This design was run with modified .lib files in place of the original ASAP7 PDK's. Gate delays, capacitances and power were changed (see the excerpt below), so these are not the results of the original ASAP7. The PDK's .lef, .gds and wire RC files are unchanged.

--- config.mk ---
export PLATFORM = asap7
export DESIGN_NAME = e603_gnrl_cdc_tx
export DESIGN_NICKNAME = d
export VERILOG_FILES = /design/src/rtl/e603_gnrl_cdc_tx_pkg.sv /design/src/rtl/e603_gnrl_tech_sync.sv /design/src/rtl/e603_gnrl_cdc_tx.sv
export SDC_FILE = /design/constraint.sdc
export NUM_CORES = 1
export LEC_CHECK = 0
export ABC_AREA = 0
export BUFFER_PORTS_ARGS = -buffer_cell BUFx3_ASAP7_75t_R
export CAP_MARGIN = 25
export CORE_UTILIZATION = 50
export CORNER = TC
export DETAILED_ROUTE_END_ITERATION = 6
export PLACE_DENSITY = 0.88
export SYNTH_ARGS = -nofsm -noshare
export SYNTH_HDL_FRONTEND = slang
export SYNTH_SLANG_ARGS = --single-unit
export TC_NLDM_LIB_FILES = /design/modified/asap7sc7p5t_AO_RVT_TT_nldm_211120.lib /design/modified/asap7sc7p5t_INVBUF_RVT_TT_nldm_220122.lib /design/modified/asap7sc7p5t_OA_RVT_TT_nldm_211120.lib /design/modified/asap7sc7p5t_SIMPLE_RVT_TT_nldm_211120.lib /design/modified/asap7sc7p5t_SEQ_RVT_TT_nldm_220123.lib
--- constraint.sdc ---
# times in ps, capacitances in fF
create_clock -name clk -period 300 [get_ports clk]
set_input_delay 60 -clock clk [delete_from_list [all_inputs] [get_ports clk]]
set_output_delay 60 -clock clk [all_outputs]
set_load 1 [all_outputs]
--- src/rtl/e603_gnrl_cdc_tx_pkg.sv ---
// Shared definitions for the e603 CDC transmit side.
// Holds the FSM state encoding used by e603_gnrl_cdc_tx.
package e603_gnrl_cdc_tx_pkg;

  localparam int unsigned CDC_TX_ST_W = 2;

  // Transmit handshake states: idle, request raised, waiting for ack to fall
  typedef enum logic [CDC_TX_ST_W-1:0] {
    ST_IDLE  = 2'd0,
    ST_REQ   = 2'd1,
    ST_ACKLO = 2'd2
  } cdc_tx_state_e;

endpackage

--- src/rtl/e603_gnrl_tech_sync.sv ---
// Multi-flop synchronizer for signals arriving from another clock domain.
// Ports:
//   clk    destination clock
//   rst_n  asynchronous active-low reset, loads RST_VAL into every stage
//   din_a  asynchronous input
//   dout   synchronized output (last stage)
module e603_gnrl_tech_sync #(
  parameter int unsigned        DP      = 2,
  parameter int unsigned        DW      = 1,
  parameter logic [DW-1:0]      RST_VAL = '0
) (
  input  logic          clk,
  input  logic          rst_n,
  input  logic [DW-1:0] din_a,
  output logic [DW-1:0] dout
);

  logic [DP-1:0][DW-1:0] sync_q;

  // Shift chain; stage 0 captures the asynchronous input
  always_ff @(posedge clk or negedge rst_n) begin
    if (!rst_n) begin
      sync_q <= {DP{RST_VAL}};
    end else begin
      sync_q <= {sync_q[DP-2:0], din_a};
    end
  end

  assign dout = sync_q[DP-1];

endmodule

--- src/rtl/e603_gnrl_cdc_tx.sv ---
// Source side of a 4-phase req/ack clock-domain crossing.
// A word accepted on i_vld/i_rdy is held on o_dat while o_req is raised; the
// destination acknowledges via i_ack_a, which is synchronized before use.
// Ports:
//   clk, rst   source clock, asynchronous active-high reset
//   i_vld      word offered          i_rdy  word accepted this cycle
//   i_dat      offered word
//   o_req      request to destination (flop)
//   o_dat      held word to destination (flop)
//   i_ack_a    asynchronous acknowledge from destination
//   o_done     one-cycle pulse on handshake completion
//   o_busy     high whenever the FSM is not idle
module e603_gnrl_cdc_tx
  import e603_gnrl_cdc_tx_pkg::*;
#(
  parameter int unsigned DW      = 32,
  parameter int unsigned SYNC_DP = 2
) (
  input  logic          clk,
  input  logic          rst,
  input  logic          i_vld,
  output logic          i_rdy,
  input  logic [DW-1:0] i_dat,
  output logic          o_req,
  output logic [DW-1:0] o_dat,
  input  logic          i_ack_a,
  output logic          o_done,
  output logic          o_busy
);

  cdc_tx_state_e state;
  cdc_tx_state_e state_nxt;
  logic          req_nxt;
  logic [DW-1:0] dat_nxt;
  logic          done_nxt;
  logic          busy_nxt;
  logic          ack_s;
  logic          rst_n;

  assign rst_n = ~rst;

  // Bring the destination acknowledge into the source clock domain
  e603_gnrl_tech_sync #(
    .DP      (SYNC_DP),
    .DW      (1),
    .RST_VAL (1'b0)
  ) u_ack_sync (
    .clk   (clk),
    .rst_n (rst_n),
    .din_a (i_ack_a),
    .dout  (ack_s)
  );

  // Ready only in idle with the ack fully released (blocks a stale/spurious ack)
  assign i_rdy = (state == ST_IDLE) & ~ack_s;

  // Next-state and registered-output logic
  always_comb begin
    state_nxt = state;
    req_nxt   = o_req;
    dat_nxt   = o_dat;
    done_nxt  = 1'b0;
    unique case (state)
      ST_IDLE: begin
        if (i_vld && i_rdy) begin
          dat_nxt   = i_dat;
          req_nxt   = 1'b1;
          state_nxt = ST_REQ;
        end
      end
      ST_REQ: begin
        if (ack_s) begin
          req_nxt   = 1'b0;
          state_nxt = ST_ACKLO;
        end
      end
      ST_ACKLO: begin
        if (!ack_s) begin
          done_nxt  = 1'b1;
          state_nxt = ST_IDLE;
        end
      end
      default: begin
        req_nxt   = 1'b0;
        state_nxt = ST_IDLE;
      end
    endcase
    busy_nxt = (state_nxt != ST_IDLE);
  end

  // State and output flops; reset drops o_req immediately
  always_ff @(posedge clk or posedge rst) begin
    if (rst) begin
      state  <= ST_IDLE;
      o_req  <= 1'b0;
      o_dat  <= '0;
      o_done <= 1'b0;
      o_busy <= 1'b0;
    end else begin
      state  <= state_nxt;
      o_req  <= req_nxt;
      o_dat  <= dat_nxt;
      o_done <= done_nxt;
      o_busy <= busy_nxt;
    end
  end

endmodule

--- asap7_excerpts/config.mk ---
# Excerpt of asap7/config.mk
# A value set with ?= is a default, which the design's own settings replace.
export DONT_USE_CELLS          = *x1p*_ASAP7* *xp*_ASAP7*
export DONT_USE_CELLS          += SDF* ICG*
export IO_PLACER_H             ?= M4
export IO_PLACER_V             ?= M5
export PLACE_DENSITY ?= 0.60
export MIN_ROUTING_LAYER       ?= M2
export MIN_CLK_ROUTING_LAYER   ?= M4
export MAX_ROUTING_LAYER       ?= M7
--- asap7_excerpts/tech.lef ---
# Excerpt of asap7/lef/asap7_tech_1x_201209.lef
LAYER M2
  TYPE ROUTING ;
  DIRECTION HORIZONTAL ;
  WIDTH 0.018 ;
  PITCH 0.045 0.036 ;
END M2
LAYER M3
  TYPE ROUTING ;
  DIRECTION VERTICAL ;
  PITCH 0.036 ;
  WIDTH 0.018 ;
END M3
LAYER M4
  TYPE ROUTING ;
  DIRECTION HORIZONTAL ;
  PITCH 0.048 ;
  WIDTH 0.024 ;
END M4
LAYER M5
  TYPE ROUTING ;
  DIRECTION VERTICAL ;
  PITCH 0.048 ;
  WIDTH 0.024 ;
END M5
LAYER M6
  TYPE ROUTING ;
  DIRECTION HORIZONTAL ;
  PITCH 0.064 ;
  WIDTH 0.032 ;
END M6
LAYER M7
  TYPE ROUTING ;
  DIRECTION VERTICAL ;
  PITCH 0.064 ;
  WIDTH 0.032 ;
  TYPE ROUTING ;
  DIRECTION VERTICAL ;
END M7
# Excerpt of asap7/lef/asap7sc7p5t_28_R_1x_220121a.lef
SITE asap7sc7p5t
  CLASS CORE ;
  SIZE 0.054 BY 0.270 ;
END asap7sc7p5t
--- asap7_excerpts/setRC.tcl ---
# Excerpt of asap7/setRC.tcl
# Resistance in kohm and capacitance in fF, per um of wire. Final timing uses extracted values instead.
set_layer_rc -layer M2 -resistance 4.62311E-02 -capacitance 1.84542E-01
set_layer_rc -layer M3 -resistance 3.63251E-02 -capacitance 1.53955E-01
set_layer_rc -layer M4 -resistance 2.03083E-02 -capacitance 1.89434E-01
set_layer_rc -layer M5 -resistance 1.93005E-02 -capacitance 1.71593E-01
set_layer_rc -layer M6 -resistance 1.18619E-02 -capacitance 1.76146E-01
set_layer_rc -layer M7 -resistance 1.25311E-02 -capacitance 1.47030E-01
set_wire_rc -signal -resistance 3.23151E-02 -capacitance 1.73323E-01
set_wire_rc -clock -resistance 5.13971E-02 -capacitance 1.44549E-01
--- asap7_excerpts/modified/cells.lib ---
/* modified .lib: these are not the original PDK's values */
/* An excerpt, not the whole library; the values are the modified ones that the flow read. Cells:
   for some kinds of gate, the type with the most total area after synthesis (run 1). It also covers
   part of the worst setup path after layout (run 1). Some of that path's arcs have their delay
   table, with only the index points near the path's slews and loads. Further tables are examples,
   with their first few index points only. All files have the units and conditions of the first.
   Everything else is left out. */
/* /design/modified/asap7sc7p5t_AO_RVT_TT_nldm_211120.lib (modified) */
library (asap7sc7p5t_AO_RVT_TT_nldm_211120) {
  delay_model : table_lookup;
  capacitive_load_unit (1,ff);
  leakage_power_unit : "1pW";
  time_unit : "1ps";
  voltage_unit : "1V";
  input_threshold_pct_fall : 50;
  input_threshold_pct_rise : 50;
  nom_voltage : 0.7;
  output_threshold_pct_fall : 50;
  output_threshold_pct_rise : 50;
  slew_lower_threshold_pct_fall : 10;
  slew_lower_threshold_pct_rise : 10;
  slew_upper_threshold_pct_fall : 90;
  slew_upper_threshold_pct_rise : 90;
  lu_table_template (delay_template_7x7_x1) {
    variable_1 : input_net_transition;
    variable_2 : total_output_net_capacitance;
  }
  cell (AO21x1_ASAP7_75t_R) {
    area : 0.08748;
    leakage_power () {
      value : 89.7864;
    }
    pin (Y) {
      direction : output;
      function : "(A1 * A2) + (B)";
      timing () {
        related_pin : "A1";
        timing_sense : positive_unate;
        timing_type : combinational;
        cell_rise (delay_template_7x7_x1) {
          index_1 ("5, 10");
          index_2 ("0.72, 1.44");
          values ( \
            "19.5211, 23.3525", \
            "20.8182, 24.6478" \
          );
        }
      }
    }
    pin (A1) {
      direction : input;
      capacitance : 0.561585;
    }
    pin (A2) {
      direction : input;
      capacitance : 0.57572;
    }
    pin (B) {
      direction : input;
      capacitance : 0.576444;
    }
  }
}
/* /design/modified/asap7sc7p5t_INVBUF_RVT_TT_nldm_220122.lib (modified) */
library (asap7sc7p5t_INVBUF_RVT_TT_nldm_211120) {
  lu_table_template (delay_template_7x7_x1) {
    variable_1 : input_net_transition;
    variable_2 : total_output_net_capacitance;
  }
  cell (BUFx3_ASAP7_75t_R) {
    area : 0.08748;
    pin (Y) {
      direction : output;
      function : "A";
      timing () {
        related_pin : "A";
        timing_sense : positive_unate;
        timing_type : combinational;
        cell_fall (delay_template_7x7_x1) {
          index_1 ("10, 20");
          index_2 ("1.44, 2.88");
          values ( \
            "13.7497, 15.4248", \
            "16.5169, 18.1773" \
          );
        }
      }
    }
    pin (A) {
      direction : input;
      capacitance : 0.59811;
    }
  }
  cell (BUFx6f_ASAP7_75t_R) {
    area : 0.1458;
    leakage_power () {
      value : 315.139;
    }
    pin (Y) {
      direction : output;
      function : "A";
    }
    pin (A) {
      direction : input;
      capacitance : 1.14273;
    }
  }
  cell (INVx1_ASAP7_75t_R) {
    area : 0.04374;
    leakage_power () {
      value : 33.7648;
    }
    pin (Y) {
      direction : output;
      function : "!A";
      timing () {
        related_pin : "A";
        timing_sense : negative_unate;
        timing_type : combinational;
        cell_rise (delay_template_7x7_x1) {
          index_1 ("5, 10");
          index_2 ("0.72, 1.44, 2.88");
          values ( \
            "6.49272, 9.25077, 14.641", \
            "8.1774, 10.9189, 16.2741" \
          );
        }
      }
    }
    pin (A) {
      direction : input;
      capacitance : 0.663323;
    }
  }
}
/* /design/modified/asap7sc7p5t_OA_RVT_TT_nldm_211120.lib (modified) */
library (asap7sc7p5t_OA_RVT_TT_nldm_211120) {
  lu_table_template (delay_template_7x7_x1) {
    variable_1 : input_net_transition;
    variable_2 : total_output_net_capacitance;
  }
  power_lut_template (power_template_7x7_x1) {
    variable_1 : input_transition_time;
    variable_2 : total_output_net_capacitance;
  }
  cell (OA21x2_ASAP7_75t_R) {
    area : 0.10206;
    leakage_power () {
      value : 85.3546;
    }
    pin (Y) {
      direction : output;
      function : "(A1 * B) + (A2 * B)";
      timing () {
        related_pin : "A1";
        timing_sense : positive_unate;
        timing_type : combinational;
        cell_rise (delay_template_7x7_x1) {
          index_1 ("5, 10");
          index_2 ("1.44, 2.88, 5.76");
          values ( \
            "29.0282, 34.1035, 42.9126", \
            "31.1212, 36.1931, 44.9913" \
          );
        }
      }
      internal_power () {
        related_pin : "B";
        when : "(!A1 * A2)";
        rise_power (power_template_7x7_x1) {
          index_1 ("5, 10, 20");
          index_2 ("1.44, 2.88, 5.76");
          values ( \
            "0.183646, 0.192521, 0.201525", \
            "0.179731, 0.188338, 0.197572", \
            "0.175307, 0.179291, 0.18932" \
          );
        }
      }
    }
    pin (A1) {
      direction : input;
      capacitance : 0.560231;
    }
    pin (A2) {
      direction : input;
      capacitance : 0.59074;
    }
    pin (B) {
      direction : input;
      capacitance : 0.578381;
    }
  }
}
/* /design/modified/asap7sc7p5t_SIMPLE_RVT_TT_nldm_211120.lib (modified) */
library (asap7sc7p5t_SIMPLE_RVT_TT_nldm_211120) {
  lu_table_template (delay_template_7x7_x1) {
    variable_1 : input_net_transition;
    variable_2 : total_output_net_capacitance;
  }
  power_lut_template (power_template_7x7_x1) {
    variable_1 : input_transition_time;
    variable_2 : total_output_net_capacitance;
  }
  cell (AND3x4_ASAP7_75t_R) {
    area : 0.20412;
    leakage_power () {
      value : 101.607;
    }
    pin (Y) {
      direction : output;
      function : "(A * B * C)";
      timing () {
        related_pin : "B";
        timing_sense : positive_unate;
        timing_type : combinational;
        cell_fall (delay_template_7x7_x1) {
          index_1 ("40, 80");
          index_2 ("2.88, 5.76");
          values ( \
            "47.3189, 51.605", \
            "62.0069, 66.5408" \
          );
        }
      }
    }
    pin (A) {
      direction : input;
      capacitance : 1.1342;
    }
    pin (B) {
      direction : input;
      capacitance : 1.08624;
    }
    pin (C) {
      direction : input;
      capacitance : 1.12266;
    }
  }
  cell (NAND2x2_ASAP7_75t_R) {
    area : 0.1458;
    leakage_power () {
      value : 118.606;
    }
    pin (Y) {
      direction : output;
      function : "(!A) + (!B)";
      timing () {
        related_pin : "A";
        timing_sense : negative_unate;
        timing_type : combinational;
        cell_rise (delay_template_7x7_x1) {
          index_1 ("5, 10");
          index_2 ("1.44, 2.88");
          values ( \
            "12.885, 16.6801", \
            "15.0019, 18.7452" \
          );
        }
      }
    }
    pin (A) {
      direction : input;
      capacitance : 2.65243;
    }
    pin (B) {
      direction : input;
      capacitance : 2.81454;
    }
  }
  cell (OR2x2_ASAP7_75t_R) {
    area : 0.08748;
    leakage_power () {
      value : 55.5688;
    }
    pin (Y) {
      direction : output;
      function : "(A) + (B)";
      timing () {
        related_pin : "A";
        timing_sense : positive_unate;
        timing_type : combinational;
        cell_rise (delay_template_7x7_x1) {
          index_1 ("5, 10");
          index_2 ("1.44, 2.88");
          values ( \
            "16.2604, 19.2253", \
            "17.8108, 20.7898" \
          );
        }
      }
      internal_power () {
        related_pin : "B";
        rise_power (power_template_7x7_x1) {
          index_1 ("5, 10, 20");
          index_2 ("1.44, 2.88, 5.76");
          values ( \
            "0.109579, 0.115167, 0.12038", \
            "0.107089, 0.112634, 0.118056", \
            "0.101736, 0.105699, 0.109761" \
          );
        }
      }
    }
    pin (A) {
      direction : input;
      capacitance : 0.506717;
    }
    pin (B) {
      direction : input;
      capacitance : 0.520764;
    }
  }
  cell (TIEHIx1_ASAP7_75t_R) {
    area : 0.04374;
    leakage_power () {
      value : 0.36827;
    }
    pin (H) {
      direction : output;
      function : "1";
    }
  }
  cell (XOR2x2_ASAP7_75t_R) {
    area : 0.16038;
    leakage_power () {
      value : 93.3251;
    }
    pin (Y) {
      direction : output;
      function : "(A * !B) + (!A * B)";
      timing () {
        related_pin : "A";
        timing_sense : positive_unate;
        timing_type : combinational;
        when : "!B";
        cell_rise (delay_template_7x7_x1) {
          index_1 ("5, 10");
          index_2 ("1.44, 2.88");
          values ( \
            "20.6056, 24.1002", \
            "21.6847, 25.1769" \
          );
        }
      }
    }
    pin (A) {
      direction : input;
      capacitance : 1.04975;
    }
    pin (B) {
      direction : input;
      capacitance : 1.10812;
    }
  }
}
/* /design/modified/asap7sc7p5t_SEQ_RVT_TT_nldm_220123.lib (modified) */
library (asap7sc7p5t_SEQ_RVT_TT_nldm_220123) {
  lu_table_template (delay_template_7x7) {
    variable_1 : input_net_transition;
    variable_2 : total_output_net_capacitance;
  }
  power_lut_template (passive_power_template_7x1) {
    variable_1 : input_transition_time;
  }
  cell (DFFASRHQNx1_ASAP7_75t_R) {
    area : 0.37908;
    leakage_power () {
      value : 204.874;
    }
    pin (QN) {
      direction : output;
      function : "IQN";
      timing () {
        related_pin : "CLK";
        timing_sense : non_unate;
        timing_type : rising_edge;
        cell_fall (delay_template_7x7) {
          index_1 ("20, 40, 80");
          index_2 ("2.88, 5.76");
          values ( \
            "83.8752, 99.4557", \
            "90.4497, 106.035", \
            "99.9859, 115.575" \
          );
        }
      }
    }
    pin (CLK) {
      direction : input;
      capacitance : 0.513818;
      internal_power () {
        when : "(!D * !RESETN * !SETN * !QN)";
        rise_power (passive_power_template_7x1) {
          index_1 ("5, 10");
          values ( \
            "0.213611, 0.211286" \
          );
        }
      }
    }
    pin (D) {
      direction : input;
      capacitance : 0.623464;
    }
    pin (RESETN) {
      direction : input;
      capacitance : 0.821167;
    }
    pin (SETN) {
      direction : input;
      capacitance : 1.19819;
    }
    ff (IQN,IQNN) {
      clear : "!SETN";
      clocked_on : "CLK";
      next_state : "!D";
      preset : "!RESETN";
    }
  }
}
The following results are with the modified .lib, not the original.
==> Yosys cells after proc, flatten, opt, wreduce, memory -nomap -nowiden <==
Cells that the tools add are included.
Widths: inputs -> output; s select.
{ "word_totals": {"reg_bits": 39, "inputBits": 36, "output_inout_bits": 36, "wordCells": 28} }
{ "classes": {"eq_ne": 4, "muxes": 9, "bitwise_logic": 3, "n_reduce_logical": 5} }
{ "ops": {"columns": ["operator", "n"], "rows": [
  ["$mux 2", 3],
  ["$pmux 2 s3", 1],
  ["$mux 1", 4],
  ["$ne 2x1->1 const B", 2],
  ["$pmux 1 s3", 1],
  ["$reduce_and 3->1", 1],
  ["$eq 2x1->1 const B", 1],
  ["$eq 2x2->1 const B", 1],
  ["$logic_not 2->1", 1],
  ["$not 1->1", 2],
  ["$reduce_and 2->1", 1],
  ["$reduce_bool 2->1", 1],
  ["$and 1x1->1", 1],
  ["$logic_and 1x1->1", 1]
]} }

==> Longest topological paths before layout <==
Gate-level depths: netlist (run 1).
{ "depth": {"depth_word": 6, "depth_mapped": 5, "depth_no_buf": 3} }

==> Hierarchy <==
Synthesis (run 1) repeated with hierarchy kept, for this count alone.
{ "hier_totals": {"hier_cells": 172, "hier_area_um2": 26.040} }
{ "by_module_without_submodules": {"columns": ["module", "instances", "cells_each", "area_per_inst_um2", "seq_area_each_um2"], "rows": [
  ["e603_gnrl_cdc_tx", 1, 167, 25.092, 14.026],
  ["e603_gnrl_tech_sync", 1, 5, 0.948, 0.758]
]} }

==> Least setup slack after synthesis (run 1) <==
Ideal clock, no wire load.
{ "synth_timing": {"path_kind": "reg2reg", "from": "reg state[1]", "to": "reg o_dat[0]", "setup_time_ps": 24.5, "t_arrival_ps": 215.7, "required_time_ps": 275.5, "slack_ps": 59.8, "path_stages_with_launch": 5, "path_buffers": 1, "period_less_slack_ps": 240.2, "path_cell_list": "DFFASRHQNx1 AND4x2 BUFx6f OR2x2 OA21x2"} }
{ "synth_between": {"elab_chain_cells": 4} }
{ "synth_lines": {"columns": ["element", "line", "rtl"], "rows": [
  ["start: declaration", "e603_gnrl_cdc_tx.sv:31", "cdc_tx_state_e state;"],
  ["start signal: assignment", "e603_gnrl_cdc_tx.sv:100", "state <= state_nxt;"],
  ["$logic_not 2->1 *", "e603_gnrl_cdc_tx.sv:55, e603_gnrl_cdc_tx.sv:63", null],
  ["$and 1x1->1", "e603_gnrl_cdc_tx.sv:55", "assign i_rdy = (state == ST_IDLE) & ~ack_s;"],
  ["$logic_and 1x1->1", "e603_gnrl_cdc_tx.sv:65", "if (i_vld && i_rdy) begin"],
  ["$reduce_and 2->1 (no source line) *", null, null],
  ["end signal: assignment", "e603_gnrl_cdc_tx.sv:102", "o_dat <= dat_nxt;"],
  ["end: declaration", "e603_gnrl_cdc_tx.sv:25", "output logic [DW-1:0] o_dat,"]
]} }
Every way passes the cells marked *; elsewhere a longest branch is shown, timed or not.
A chain may end at the register's enable or synchronous reset.

==> Worst setup path after layout (run 1) <==
{ "layout_timing": {"from": "reg state[1]", "to": "out i_rdy"} }
{ "layout_between": {"elab_chain_cells": 2} }
{ "layout_lines": {"columns": ["element", "line", "rtl"], "rows": [
  ["$logic_not 2->1", "e603_gnrl_cdc_tx.sv:55", null],
  ["$and 1x1->1", "e603_gnrl_cdc_tx.sv:55", null],
  ["end: declaration", "e603_gnrl_cdc_tx.sv:22", "output logic i_rdy,"]
]} }
No other way between the ends.

==> Use of the excerpt's cells after synthesis (run 1) <==
{ "synth_cells_by_type": {"columns": ["cell", "n", "total_area_um2"], "rows": [
  ["DFFASRHQNx1", 39, 14.784],
  ["OA21x2", 32, 3.266],
  ["OR2x2", 30, 2.624],
  ["INVx1", 40, 1.750],
  ["BUFx6f", 7, 1.021],
  ["AO21x1", 3, 0.262],
  ["AND3x4", 1, 0.204],
  ["XOR2x2", 1, 0.160],
  ["NAND2x2", 1, 0.146],
  ["TIEHIx1", 1, 0.044],
  ["types not in the excerpt (6)", 8, 0.846],
  ["total", 163, 25.107]
]} }

==> Worst setup path after layout (run 1), arc by arc <==
Extracted parasitics: loads include the wires, and delays are computed at the effective capacitance, not at the whole load.
{ "layout_launch": {"path_kind": "reg2out", "launch_clock_arrival_ps": 39.2} }
{ "layout_path_arcs": {"columns": ["cell", "arc", "edge_in_out", "wire_delay_in_ps", "input_slew_ps", "fanout", "load_cap_fF", "cell_delay_ps"], "rows": [
  ["DFFASRHQNx1", "CLK to QN", "rise to fall", 0.0, 27.7, 7, 5.52, 100.5],
  ["AND3x4", "B to Y", "fall to fall", 0.5, 65.7, 2, 3.65, 57.8],
  ["BUFx3", "A to Y", "fall to fall", 0.3, 18.0, 1, 1.53, 16.0]
]} }
{ "layout_capture": {"t_arrival_ps": 214.4, "required_time_ps": 240.0, "slack_ps": 25.6} }

The following results are with the modified .lib, not the original.
==> results of run 1 <==
## layer usage
metal  vias to the layer above  track usage, %  share of wire [%]
M3                         148           11.81                 40
M1                         672               -                  -
M5                           0           3.788                7.0
M2                         857           15.03                 35
M6                           0               0                  0
M7                           -               0                  0
M4                          33           4.447                 18
## worst paths after layout
check | end | slack [ps]
min | u_ack_sync.sync_q[0]$_DFF_PP0_ | 9
max reg2reg | o_dat[6]$_DFFE_PP0P_ | 30
max in group asynchronous | o_dat[15]$_DFFE_PP0P_ | 231
min in group asynchronous | o_dat[24]$_DFFE_PP0P_ | 30
max | i_rdy | 26
min reg2reg | u_ack_sync.dout$_DFF_PP0_ | 54
## cell usage in the layout, fill, tap and decap left out, types with 2 or more instances in the layout
cell,synthesis,layout
AND3x1,2,2
AO21x1,3,3
BUFx4f,0,2
BUFx2,0,5
OR2x2,30,30
BUFx3,0,74
TIEHIx1,1,39
INVx1,40,40
DFFASRHQNx1,39,39
OR2x4,2,2
OA21x2,32,32
## logic make-up (layout without fill, tap and decap cells)
family | after synthesis | count (layout)
AOI/OAI and AO/OA | 37 | 37
buffers and inverters | 47 | 123
and+or+nand+nor | 38 | 38
xor gates and xnor gates | 1 | 1
DFF | 39 | 39
other | 1 | 39
## power groups by stage
| stage | registers [mW] | clock network (mW) | logic (mW) |
|---|---|---|---|
| final | 0.165 | 0.0782 | 0.175 |
| after global routing | 0.167 | 0.0825 | 0.185 |
| after CTS | 0.165 | 0.0790 | 0.177 |
| after detailed placement | 0.168 | 0 | 0.177 |
| after global placement | 0.168 | 0 | 0.175 |
| after floorplan | 0.167 | 0 | 0.118 |
## worst reg2reg max path, stage delays in order, from the launching register on
cell and delay (ps):
DFFASRHQNx1 100, AND3x4 58, NAND2x2 27, BUFx6f 27, OA21x2 39
## synthesized netlist by cell type
| library cell | n |
|---|---|
| AND2x2 | 1 |
| OA21x2 | 32 |
| AND3x1 | 2 |
| OR2x4 | 2 |
| INVx1 | 40 |
| XOR2x2 | 1 |
| AND3x4 | 1 |
| OR2x2 | 30 |
| BUFx6f | 7 |
| NAND2x2 | 1 |
| TIEHIx1 | 1 |
| OA211x2 | 1 |
| AND4x2 | 1 |
| AO32x1 | 1 |
| DFFASRHQNx1 | 39 |
| AO21x1 | 3 |
## through the flow
step / hold slack (ps) / power (mW) / setup WS [ps] / utilization, % / area (um2)
6_report: 9.468 / 0.4182 / 25.59 / 72.86 / 34.53
3_5_place_dp: 55.76 / 0.3451 / 33.99 / 71.38 / 33.83
5_1_grt: 6.014 / 0.4343 / 18.88 / 72.86 / 34.53
4_1_cts: 9.104 / 0.4213 / 25.47 / 72.86 / 34.53
2_1_floorplan: 47.96 / 0.2850 / 59.78 / - / 26.77
3_3_place_gp: 53.54 / 0.3428 / 36.97 / 71.38 / 33.83
## flip-flops by register name, indices dropped and copies added (netlist names)
signal	cells
o_dat	32
state	2
o_busy	1
o_done	1
o_req	1
u_ack_sync.dout	1
u_ack_sync.sync_q	1
## area by class of cell
cell class                 instances  area [um2]
sequential                        39       14.78
fill                             244       12.86
inverter                          40       1.750
clock buffer                       8      0.6998
multi-input combinational         76       7.509
tie                               39       1.706
tap                               50       1.458
timing repair buffer              75       6.619
==> flow_summary.toml, run 1 <==
[outcome]
run_status = "completed"

[pwr]
internal_power_mw = 0.2801
seqPwrFrac_pct = 39.4
clock_power_share_pct = 18.7
switching_share_pct = 33.02
combPwrFrac_pct = 41.9
cellLeakagePower_nw = 16.09
power_density_nw_per_um2 = 12110
p_sw_mw = 0.1381
ir_drop_uv = 2812

[critical_path]
path_cells = "AND3x4 -> BUFx3"
r2r_cells = 4
worstPathRequired_ps = 240
critical_path_class = "reg2out"
crit_fanout = 7
max_stage_delay_ps = 100
timing.rr.start = "state[1]$_DFF_PP0_"
cp_num_cells = 2
critPathArrivalTime_ps = 214
slowest_stage = "DFFASRHQNx1"
cp-end-kind = "output port"
startpoint = "state[1]$_DFF_PP0_"
crit_buf_inv = 1
cp-start-kind = "flop"
critPathTopFamily = "flip-flops"

[die]
initial_utilization_pct = 52.99
row_count = 25
fp.dieH_um = 9.086
coreArea_um2 = 47.39
io_pins = 72
die-area_um2 = 82.56
die_x_um = 9.086

[detailed_routing]
drc_errors = 0
wl_m4_um = 83
wire_per_inst_um = 1.398
vias = 1710
wl_m2_um = 160
wl_m3_um = 182
drtIter0Drc = 5
drt_wl_total_um = 457
vias_per_cell = 5.229
first_pass_iters = 3
ant_nets = 0

[sta]
finalCritPeriodShare_pct = 91.47
clock_skew_ps = 3.923
final-setup-viol-count = 0
timing.final.crit_period_ps = 274.4
max_freq_ghz = 3.644
worstMarginPinSlew_ps = 102.7
relSlewSlack_pct = 67.92
rsz0062_at_grt = "false"
finalHoldViolations = 0
tns_ps = 0
drv_slew = 0

[min_path]
worst_hold_startpoint = "i_ack_a"
holdPathStages = 1
min_path_type = "in2reg"

[synth]
syn_area_um2 = 25.11
synthSimpleGateAreaFrac_pct = 14.29
synth_comb_area_leader = "compound AO/OA/AOI/OAI gates"
synth_compound_area_share_pct = 14.98
synth_seq_cells = 39
avgSynthCellArea_um2 = 0.1540
synthAdderAreaFrac_pct = 0
synth_cells = 163
post_synth_num_cell_types = 16
synthXorXnorAreaFrac_pct = 0.6388
ys_top_cells_by_area = "DFFASRHQNx1 59%, OA21x2 13%, OR2x2 10%"
yosysSeqAreaShare_pct = 58.89
yosysTopAreaCellShare_pct = 58.89
yosysTopAreaCell = "DFFASRHQNx1"
yosys_warnings = 1

[layout]
diodes = 0
final_layout_size_suffix_gt1_share_pct = 55.23
finalNetCount = 312
layout.cells.non_filler = 327
synthToLayoutAreaGrowth_pct = 37.51

[place]
dp_hpwl_um = 347.9
io_buffers = 71
place_inst = 319
place_congestion = 0.5185

[global_routing]
grtUsageTotal_pct = 7.012
grt_max_degree = 40
grt_pass1_vias = 1619
grt_overflow = 0
grt_pass1_wl_um = 703

[flow_run]
max_cap_violations = 0

[clock_network]
htree_levels = 2
root_buffer = "BUFx2"
cts_buffer_depth = 2
clk_pin_slew_ps = 28
cts_buffers = 5
holdBufCountCts = 0
cts_sinks = 39
cts_resized = 0
postCtsSetupRepairBufs = 0
cts_tree = "built"
insertion_delay_ps = 39
Note: power is estimated with default switching activity, not from simulation.
==> run 2, diff against run 1 <==
Settings changed: ABC_CLOCK_PERIOD_IN_PS from default to 345, CORE_UTILIZATION 50 to 54, PLACE_DENSITY 0.88 to 0.93.
Clock period 300 ps to 345 ps, I/O delays scaled along.
The following results are with the modified .lib, not the original.
==> run 2 against run 1 <==
Compared with the run above:
- clock power decreased by 15%
- critical path depth did not move
- routed wire length rose by 3.3%
- count of clock-buffer cells in the layout is the same
- total power is 13% lower
- sequential power is 12% lower
- register-to-register slack improved by 28 ps
- combinational power is 13% lower
- setup slack improved by 28 ps
- utilization up 5.9 points
- critical path type unchanged
==> flow_summary.toml, run 2 (synthesized netlist as in run 1, its figures left out) <==
[critical_path]
critical_path_class = "reg2out"
cp-end-kind = "output port"
critPathArrivalTime_ps = 223
worstPathRequired_ps = 276
path_cells = "AND3x4 -> BUFx3"
crit_fanout = 8
crit_buf_inv = 1
slowest_stage = "DFFASRHQNx1"
cp-start-kind = "flop"
critPathTopFamily = "flip-flops"
max_stage_delay_ps = 104

[clock_network]
postCtsSetupRepairBufs = 0
holdBufCountCts = 0
cts_tree = "built"
cts_buffer_depth = 2
htree_levels = 2
root_buffer = "BUFx2"
cts_resized = 0
insertion_delay_ps = 38
cts_buffers = 5
cts_sinks = 39
clk_pin_slew_ps = 26

[sta]
max_freq_ghz = 3.428
relSlewSlack_pct = 67.64
tns_ps = 0
finalCritPeriodShare_pct = 84.55
clock_skew_ps = 3.363
final-setup-viol-count = 0
drv_slew = 0
worstMarginPinSlew_ps = 103.5
finalHoldViolations = 0
rsz0062_at_grt = "false"
hold_slack_ps = 20.08
timing.final.crit_period_ps = 291.7

[pwr]
cellLeakagePower_nw = 16.11
finalPower_mw = 0.3632
ir_drop_uv = 2137
power_density_nw_per_um2 = 10540

[detailed_routing]
first_pass_iters = 3
wire_per_inst_um = 1.452
drc_errors = 0
drt_wl_total_um = 472
ant_nets = 0
drtIter0Drc = 9
vias = 1715
vias_per_cell = 5.277

[layout]
final_layout_size_suffix_gt1_share_pct = 55.23
layout_common_cells = "74 x BUFx3, 40 x INVx1, 39 x DFFASRHQNx1, 39 x TIEHIx1, 32 x OA21x2"
diodes = 0
num-fill-cells = 234
synthToLayoutAreaGrowth_pct = 37.28
reg_top3 = "o_dat (32), state (2)"
largest_reg_flops = 32
fin_util_pct = 78.80
finalNetCount = 312
layout_commonest_cell = "BUFx3"
top_register = "o_dat"

[flow_run]
max_cap_violations = 0

[global_routing]
grt_max_degree = 40
grt_util_m3_pct = 14.75
grt_pass1_vias = 1743
gr-usage-m4_pct = 4.843
grtUsageTotal_pct = 7.988
grt_overflow = 0
grt_pass1_wl_um = 774
busiest_layer = "M2"
grtUsagem2_pct = 16.22

[outcome]
run_status = "completed"

[die]
die_x_um = 8.818
fp.dieH_um = 8.818
initial_utilization_pct = 57.40
coreArea_um2 = 43.74
io_pins = 72
die-area_um2 = 77.76
row_count = 24

[place]
dp_hpwl_um = 380.5
place_congestion = 0.5084
io_buffers = 71

[min_path]
min_path_type = "in2reg"
-- run 2: cell counts in the layout (fill, tap and decap cells not counted) --
Identical to the previous run, type by type.
-- run 2: area by class of cell --
class / count / area (um2) / area share, %
flip-flops and latches: 39 / 14.78 / 42.89
multi-input cells: 76 / 7.509 / 21.79
repair buffers: 75 / 6.619 / 19.20
inverters: 40 / 1.750 / 5.076
tie cells: 39 / 1.706 / 4.949
well taps: 48 / 1.400 / 4.061
clock buffers: 8 / 0.6998 / 2.030
-- run 2: worst paths after layout --
kind	depth (start not counted)	end	slack (ps)	start
max in group asynchronous	3	o_done$_DFF_PP0_	266	rst
setup reg to reg	4	o_dat[5]$_DFFE_PP0P_	58	state[0]$_DFF_PP0_
hold / removal	1	u_ack_sync.sync_q[0]$_DFF_PP0_	20	i_ack_a
setup / recovery	2	i_rdy	53	state[0]$_DFF_PP0_
hold reg to reg	1	u_ack_sync.dout$_DFF_PP0_	54	u_ack_sync.sync_q[0]$_DFF_PP0_
min in group asynchronous	3	o_dat[15]$_DFFE_PP0P_	40	rst
-- run 2: metal layers --
layer	vias to the layer above	wire, um
M4	36	65
M2	877	162
M5	0	33
M7	-	0
M1	672	-
M6	0	0
M3	130	209
-- run 2: power breakdown --
group          internal (mW)  switching [mW]
clock network         0.0233          0.0431
registers              0.133          0.0123
logic                 0.0877          0.0641
-- run 2: worst reg2reg max path: cells and delay by family, from the launching register on --
family / cells / stage delay [ps]
flops: 1 / 104
simple gates: 2 / 100
compound gates: 1 / 38
buf+inv: 1 / 27
-- run 2: through the flow --
step                      setup WS (ps)  cells  instance area (um2)
final                             53.30    325                34.47
after global routing              46.06    325                34.47
after CTS                         52.61    325                34.47
after detailed placement          61.51    317                33.77
after global placement            67.14    317                33.77
after floorplan                   104.8    201                26.77
==> run 3, diff against run 2 <==
Settings changed: ABC_CLOCK_PERIOD_IN_PS 345 to 260, CORE_UTILIZATION 54 to 45, PLACE_DENSITY 0.93 to 0.84.
Clock period 345 ps to 260 ps, I/O delays scaled along.
The following results are with the modified .lib, not the original.
==> run 3 against run 2 <==
Compared with the run above:
- first-iteration DRC count grew to 6.6 times the previous value
- final area rose by 1.4%
- flip-flop and latch count is the same
- setup slack lost 37 ps
- worst hold slack worse by 4.5 ps
- clock skew down 0.099 ps
- critical path depth did not move
- register-to-register slack lost 35 ps
- total power rose by 32%
- utilization down 14 points
- largest cell class unchanged
==> flow_summary.toml, run 3 (synthesized netlist as in run 1, its figures left out) <==
[flow_run]
max_cap_violations = 0

[layout]
fin_util_pct = 64.77
multi_input_area_um2 = 7.509
num-fill-cells = 309
finalNetCount = 317
largest_reg_flops = 32
final_layout_size_suffix_gt1_share_pct = 56.03
diodes = 0
layout.cells.non_filler = 336
reg_top3 = "o_dat (32), state (2)"
layout_common_cells = "79 x BUFx3, 40 x INVx1, 39 x DFFASRHQNx1, 39 x TIEHIx1, 32 x OA21x2"
layout_commonest_cell = "BUFx3"
top_register = "o_dat"
synthToLayoutAreaGrowth_pct = 39.14
seq_area_um2 = 14.78

[die]
initial_utilization_pct = 46.55
die_x_um = 9.469
io_pins = 72
die-area_um2 = 89.66
row_count = 27
fp.dieH_um = 9.469
coreArea_um2 = 53.93

[detailed_routing]
wire_per_inst_um = 1.396
vias_per_cell = 5.101
wl_m3_um = 208
vias = 1714
drt_wl_total_um = 469
first_pass_iters = 3
wl_m2_um = 158
wl_m4_um = 68
drc_errors = 0
drtIter0Drc = 59
ant_nets = 0

[sta]
finalHoldViolations = 0
finalCritPeriodShare_pct = 93.68
worstMarginPinSlew_ps = 102.4
timing.final.crit_period_ps = 243.6
rsz0062_at_grt = "false"
clock_skew_ps = 3.264
max_freq_ghz = 4.106
tns_ps = 0
drv_slew = 0
final-setup-viol-count = 0
relSlewSlack_pct = 67.99

[clock_network]
clk_pin_slew_ps = 27
cts_sinks = 39
insertion_delay_ps = 38
cts_buffer_depth = 2
cts_buffers = 5
root_buffer = "BUFx2"
htree_levels = 2
cts_resized = 0
cts_tree = "built"

[global_routing]
grt_pass1_vias = 1884
grt_pass1_wl_um = 807
grtUsageTotal_pct = 7.094
grt_overflow = 0
grt_max_degree = 40

[place]
place_inst = 327
place_congestion = 0.5490
io_buffers = 71
dp_hpwl_um = 372.6

[pwr]
ir_drop_uv = 3369
cellLeakagePower_nw = 16.37
power_density_nw_per_um2 = 13690

[critical_path]
cp-end-kind = "output port"
cp-start-kind = "flop"
worstPathRequired_ps = 208
critPathArrivalTime_ps = 192
critical_path_class = "reg2out"
crit_fanout = 3

[outcome]
run_status = "completed"

[min_path]
min_path_type = "in2reg"
-- run 3: cell types whose count changed in the layout (fill, tap and decap cells not counted) --
| cell | before | now |
|---|---|---|
| BUFx6f | 1 | 0 |
| INVx2 | 0 | 1 |
| BUFx2 | 5 | 6 |
| BUFx4f | 2 | 0 |
| BUFx3 | 74 | 79 |
| BUFx4 | 1 | 2 |
-- run 3: path summary, 6_finish.rpt --
kind / start / slack [ps] / depth (start not counted) / endpoint
min in group asynchronous: rst / 24 / 3 / o_dat[31]$_DFFE_PP0P_
worst min register to register: u_ack_sync.sync_q[0]$_DFF_PP0_ / 53 / 1 / u_ack_sync.dout$_DFF_PP0_
worst max register to register: state[1]$_DFF_PP0_ / 22 / 4 / o_dat[13]$_DFFE_PP0P_
worst min-delay path: i_ack_a / 16 / 2 / u_ack_sync.sync_q[0]$_DFF_PP0_
max in group asynchronous: rst / 199 / 3 / o_dat[30]$_DFFE_PP0P_
worst max-delay path: state[0]$_DFF_PP0_ / 16 / 2 / i_rdy
-- run 3: per-layer routing --
layer | vias to the layer above | global-route usage [%] | share of wire, %
M7 | - | 0 | 0
M3 | 126 | 13.45 | 44
M1 | 682 | - | -
M5 | 0 | 3.190 | 7.2
M2 | 866 | 13.91 | 34
M4 | 40 | 4.579 | 14
M6 | 0 | 0 | 0
-- run 3: cell type report --
class	instances	share of cell area (%)
timing repair buffer	80	19.99
multi-input combinational	76	21.49
clock inverter	1	0.1669
sequential	39	42.32
tie	39	4.883
tap	54	4.508
clock buffer	7	1.628
inverter	40	5.008
-- run 3: power breakdown --
| group | switching (mW) | internal [mW] | leakage (nW) | total, mW |
|---|---|---|---|---|
| Clock | 0.0577 | 0.0261 | 0.480 | 0.0837 |
| Sequential | 0.0141 | 0.176 | 5.14 | 0.190 |
| Combinational | 0.0864 | 0.118 | 10.7 | 0.204 |
| Total | 0.158 | 0.320 | 16.4 | 0.478 |
-- run 3: per-stage QoR --
step,cell area (um2),hold slack (ps),power (mW),worst slack (ps)
after floorplan,26.77,39.96,0.3289,19.78
after global placement,34.23,50.98,0.3974,29.57
after detailed placement,34.23,51.00,0.4004,25.06
after CTS,34.86,2.346,0.4832,14.70
after global routing,34.93,11.81,0.5003,8.272
final,34.93,15.56,0.4781,16.43
-- run 3: repair_timing --
item	in CTS	in global routing
hold buffers	0	1
hold endpoints to repair	0	1
setup buffers	0	0
setup endpoints to repair	0	0
-- run 3: critical path: stages (launching register included) --
cell and delay (ps):
DFFASRHQNx1 85, AND3x4 52, BUFx3 16
